**config.mk**
```make
export PLATFORM = ihp-sg13g2
export DESIGN_NAME = dbus_arbiter
export DESIGN_NICKNAME = d
export VERILOG_FILES = /design/src/rtl/dbus_arbiter.sv
export SDC_FILE = /design/constraint.sdc
export NUM_CORES = 1
export LEC_CHECK = 0
export BUFFER_PORTS_ARGS = -buffer_cell sg13g2_buf_2
export CORE_ASPECT_RATIO = 0.6
export CORE_MARGIN = 25
export CORE_UTILIZATION = 52
export DETAILED_ROUTE_END_ITERATION = 16
export GPL_TIMING_DRIVEN = 0
export PLACE_DENSITY = 0.89
export SLEW_MARGIN = 20
export SYNTH_ARGS = -nofsm -noshare
export SYNTH_HDL_FRONTEND = slang
export SYNTH_SLANG_ARGS = --single-unit
```
**constraint.sdc**
```tcl
create_clock -name clk -period 3.95 [get_ports clk]
set_clock_uncertainty 0.05 [all_clocks]
set_input_delay 0 -clock clk [delete_from_list [all_inputs] [get_ports clk]]
set_output_delay 0 -clock clk [all_outputs]
set_load 0.01 [all_outputs]
```
**src/rtl/dbus_arbiter.sv**
```systemverilog
// Two-master data-bus arbiter in front of the RAM/IO decoder; one access in flight at a time.
// Define DBUS_ARB_RR_EN for round-robin arbitration; otherwise m0 has fixed priority.
module dbus_arbiter #(
  parameter int READ_LAT = 1
) (
  input  logic        clk,
  input  logic        rst,
  input  logic        m0_req,
  input  logic        m0_we,
  input  logic [31:0] m0_addr,
  input  logic [31:0] m0_wdata,
  output logic        m0_gnt,
  output logic        m0_rvalid,
  output logic [31:0] m0_rdata,
  input  logic        m1_req,
  input  logic        m1_we,
  input  logic [31:0] m1_addr,
  input  logic [31:0] m1_wdata,
  output logic        m1_gnt,
  output logic        m1_rvalid,
  output logic [31:0] m1_rdata,
  output logic [31:0] bus_addr,
  output logic        bus_we,
  output logic [31:0] bus_wdata,
  input  logic [31:0] bus_rdata,
  output logic        bus_busy
);

  typedef enum logic [1:0] {
    ST_IDLE  = 2'd0,
    ST_ISSUE = 2'd1,
    ST_WAIT  = 2'd2,
    ST_RESP  = 2'd3
  } state_t;

  localparam logic [2:0] LAT_C = 3'(READ_LAT);

  state_t      state_r;
  state_t      state_nxt_s;
  logic        sel_r;
  logic        we_r;
  logic [2:0]  wait_cnt_r;
  logic        any_req_s;
  logic        win_s;
  logic        capture_s;
`ifdef DBUS_ARB_RR_EN
  logic        last_gnt_r;
`endif

  // Winner selection among the currently requesting masters
  always_comb begin
    any_req_s = m0_req | m1_req;
`ifdef DBUS_ARB_RR_EN
    if (m0_req && m1_req) begin
      win_s = ~last_gnt_r;
    end else begin
      win_s = ~m0_req;
    end
`else
    win_s = ~m0_req;
`endif
  end

  assign capture_s = (state_r == ST_WAIT) && (wait_cnt_r == LAT_C);

  // State register; reset abandons any in-flight access
  always_ff @(posedge clk or posedge rst) begin
    if (rst) begin
      state_r <= ST_IDLE;
    end else begin
      state_r <= state_nxt_s;
    end
  end

  // Next-state logic
  always_comb begin
    state_nxt_s = state_r;
    case (state_r)
      ST_IDLE: begin
        if (any_req_s) begin
          state_nxt_s = ST_ISSUE;
        end else begin
          state_nxt_s = ST_IDLE;
        end
      end
      ST_ISSUE: begin
        if (we_r) begin
          state_nxt_s = ST_IDLE;
        end else begin
          state_nxt_s = ST_WAIT;
        end
      end
      ST_WAIT: begin
        if (capture_s) begin
          state_nxt_s = ST_RESP;
        end else begin
          state_nxt_s = ST_WAIT;
        end
      end
      ST_RESP: state_nxt_s = ST_IDLE;
      default: state_nxt_s = ST_IDLE;
    endcase
  end

  // Output decode: strobes come straight from registered state, so reset clears them at once
  always_comb begin
    m0_gnt    = 1'b0;
    m1_gnt    = 1'b0;
    m0_rvalid = 1'b0;
    m1_rvalid = 1'b0;
    bus_we    = 1'b0;
    bus_busy  = (state_r != ST_IDLE);
    case (state_r)
      ST_ISSUE: begin
        if (sel_r) begin
          m1_gnt = 1'b1;
        end else begin
          m0_gnt = 1'b1;
        end
        bus_we = we_r;
      end
      ST_RESP: begin
        if (sel_r) begin
          m1_rvalid = 1'b1;
        end else begin
          m0_rvalid = 1'b1;
        end
      end
      default: begin
        bus_we = 1'b0;
      end
    endcase
  end

  // Access latch on IDLE->ISSUE, wait counter and read-data capture
  always_ff @(posedge clk or posedge rst) begin
    if (rst) begin
      sel_r      <= 1'b0;
      we_r       <= 1'b0;
      bus_addr   <= 32'h0;
      bus_wdata  <= 32'h0;
      wait_cnt_r <= 3'd0;
      m0_rdata   <= 32'h0;
      m1_rdata   <= 32'h0;
    end else begin
      if ((state_r == ST_IDLE) && any_req_s) begin
        sel_r     <= win_s;
        we_r      <= win_s ? m1_we    : m0_we;
        bus_addr  <= win_s ? m1_addr  : m0_addr;
        bus_wdata <= win_s ? m1_wdata : m0_wdata;
      end
      if (state_r == ST_ISSUE) begin
        wait_cnt_r <= 3'd1;
      end else if (state_r == ST_WAIT) begin
        wait_cnt_r <= wait_cnt_r + 3'd1;
      end
      if (capture_s) begin
        if (sel_r) begin
          m1_rdata <= bus_rdata;
        end else begin
          m0_rdata <= bus_rdata;
        end
      end
    end
  end

`ifdef DBUS_ARB_RR_EN
  // Remember the last winner so simultaneous requests alternate; m0 wins first after reset
  always_ff @(posedge clk or posedge rst) begin
    if (rst) begin
      last_gnt_r <= 1'b1;
    end else if ((state_r == ST_IDLE) && any_req_s) begin
      last_gnt_r <= win_s;
    end
  end
`endif

endmodule
```
==> qor.txt <==
Post-Syn Area per Cell: 27.8 um2
Overflow after GRT: 0
# Taps: 0
Finished Core Util: 88.8%
GP Congestion: 0.631
Number of max-cap violations: 0
Root Driver: buf_8
Post-CTS resize count: 0
GRT Overall Usage: 13.8%
FP Rows: 29
Layout area overhead: 66.7%
Mapped cell area: 0.0108 mm2
Htree depth: 5
Total number of yosys warnings: 1
Synth area leaders: dfrbpq_1, mux2_1, buf_8, buf_4, buf_1
Post-synth top area share: 61.0%
Max VDD drop: 7250 uV
Largest net degree at the start of global routing: 17
Cells after Synth: 390
Critical path required time: 4.13 ns
Ant. Diodes: 0
Final std cells w/o fill: 952
CP Data Arrival Time: 2.21 ns
DR vias: 6059
DP HPWL: 25100 um
Finish-stage setup viols: 0
I/O Pins: 300
Final WL: 41400 um
Placeable Area: 0.0204 mm2
Placed Cells: 732
DRC: 0
Drt first pass iters: 4
Max-fanout violation count: 1
Final Hold Fails: 0
Most used cell, CP: buf_1
Die area: 0.0383 mm2
Vias in the first global route: 6019
CP max-delay cell: buf_1
RSZ-0062 raised after global routing: false
Worst Path Max Fanout: 8
Fraction of layout cells with a size suffix above 1: 38.9%
TritonCTS Buffers: 49
Initial antenna violation count: 0
Synthesized flop and latch total: 135
FILL cells: 496
First-pass GRT wire length: 56600 um
Yosys top cell by area: dfrbpq_1
Leak: 379 nW
Wire per inst: 43.5 um
Iter 0 DRT Violations: 545
Pwr/cell area: 378 mW/mm2
Crit share post-route: 51.3%
Worst Hold Class: primary input to async pin
Clock slew at reported path FFs: 0.03 ns
Multi-input logic area: 0.00384 mm2
Effective utilization at floorplan: 53.2%
CTS tree: built
Crit start category: flop
Vias per std cell: 6.36
Input/output buffers: 298
Buffers & Inverters on Critical Path: 7
Tightest Pin Transition: 0.445 ns
Worst slew margin: 82.3%
Buffer depth of the longest clock path: 3
Clock insertion delay at the later pin of the skew report: 0.36 ns
Fmax: 0.493 GHz
Die width: 236 um
Post-route minimum period: 2.03 ns
CP cell instances: buf_8, buf_1, nor2_1, inv_1, nor2_2, buf_8, buf_1, buf_4, buf_1, mux2_1
Nets: 1113
CTS Sinks: 135
Critical path's largest stage delay: 0.25 ns
Setup TNS: 0 ns
Die Span Y: 162 um
FF-to-FF setup slack: 1.92 ns
Register area share after synthesis: 61.0%
Most common cell after layout, fill and taps aside: buf_2
Hold Slack: 0.0476 ns
Syn_nets: 556
Flip-flop and latch area: 0.00661 mm2
Crit Path Class: flop to flop
Most frequent cells in the layout: buf_2, mux2_1, dlygate4sd3_1, dfrbpq_1, buf_1
Max Slew Vio Count: 0
Netlist cell types: 26
Status: finished, violations left
Failing checks: max-fanout violations
Detail Route Antenna Nets: 0
Worst Setup End Kind: flop
CP top delay family: buffers and inverters
cell usage after synthesis, drive strengths merged:
library cell / number
buf: 24
a22oi: 2
dfrbpq: 135
inv: 6
a21oi: 1
or2: 1
nor2: 5
nor3: 2
nor4: 1
nor2b: 3
nand2: 2
mux2: 195
nand3b: 1
o21ai: 4
and2: 2
nand2b: 2
nand4: 1
and3: 2
nand3: 1
registers in the layout, summed over array words and instances, names as in the netlist:
register and cells:
bus_addr 32, bus_wdata 32, m0_rdata 32, m1_rdata 32, sel_r 1, state_r 2, wait_cnt_r 3, we_r 1
layer usage:
layer	up-vias	global-route usage, %	wire length, um
Metal2	3097	38.3	23500
Metal4	3	1.41	2690
Metal3	323	17.8	15200
Metal5	-	0	24
Metal1	2636	-	-
path summary, 6_finish.rpt:
| path | startpoint | to | cells past startpoint |
|---|---|---|---|
| setup / recovery | state_r[1]$_DFF_PP0_ | bus_addr[28]$_DFFE_PP0P_ | 10 |
| hold / removal | rst | m1_rdata[4]$_DFFE_PP0P_ | 3 |
| setup reg to reg | state_r[1]$_DFF_PP0_ | bus_addr[28]$_DFFE_PP0P_ | 10 |
| hold reg to reg | m0_rdata[15]$_DFFE_PP0P_ | m0_rdata[15]$_DFFE_PP0P_ | 1 |
| max in group asynchronous | rst | wait_cnt_r[0]$_DFFE_PP0P_ | 5 |
| min in group clk | m0_req | bus_wdata[25]$_DFFE_PP0P_ | 5 |
power breakdown:
group | internal, mW | switching [mW] | total, mW
Clock | 1.21 | 0.549 | 1.75
Combinational | 1.10 | 0.868 | 1.97
Sequential | 2.79 | 0.316 | 3.11
Total | 5.10 | 1.73 | 6.83
worst min-delay path, cell delays in order:
cell	delay, ns
buf_2	0.06
inv_1	0.10
buf_1	0.17
cell families after synthesis:
kind of cell,Yosys count,share of synthesized area (%)
AO/OA/AOI/OAI,7,0.618
AND/OR/NAND/NOR,23,2.18
multiplexers,195,32.7
flip-flops,135,61.0
buffers and inverters,30,3.55
what timing repair did:
item | in CTS | in global routing
hold buffers | 159 | 4
endpoints found under the hold margin | 130 | 2
setup buffers | 0 | 0
layout make-up:
class / count / share of cell area, %
plain buffers: 24 / 1.94
repair buffers: 506 / 31.5
multi-input cells: 225 / 21.3
clock buffers: 49 / 8.32
flip-flops and latches: 135 / 36.6
clock inverters: 7 / 0.211
inverters: 6 / 0.191
through the flow:
step | total power [mW] | cell area [um2] | worst slack (ns)
2_1_floorplan | 3.93 | 10800 | 1.39
3_3_place_gp | 4.70 | 13500 | 0.660
3_5_place_dp | 4.81 | 13900 | 2.14
4_1_cts | 6.64 | 18000 | 2.13
5_1_grt | 7.05 | 18100 | 1.83
6_report | 6.83 | 18100 | 1.92
Note: power is estimated with default switching activity, not from simulation.
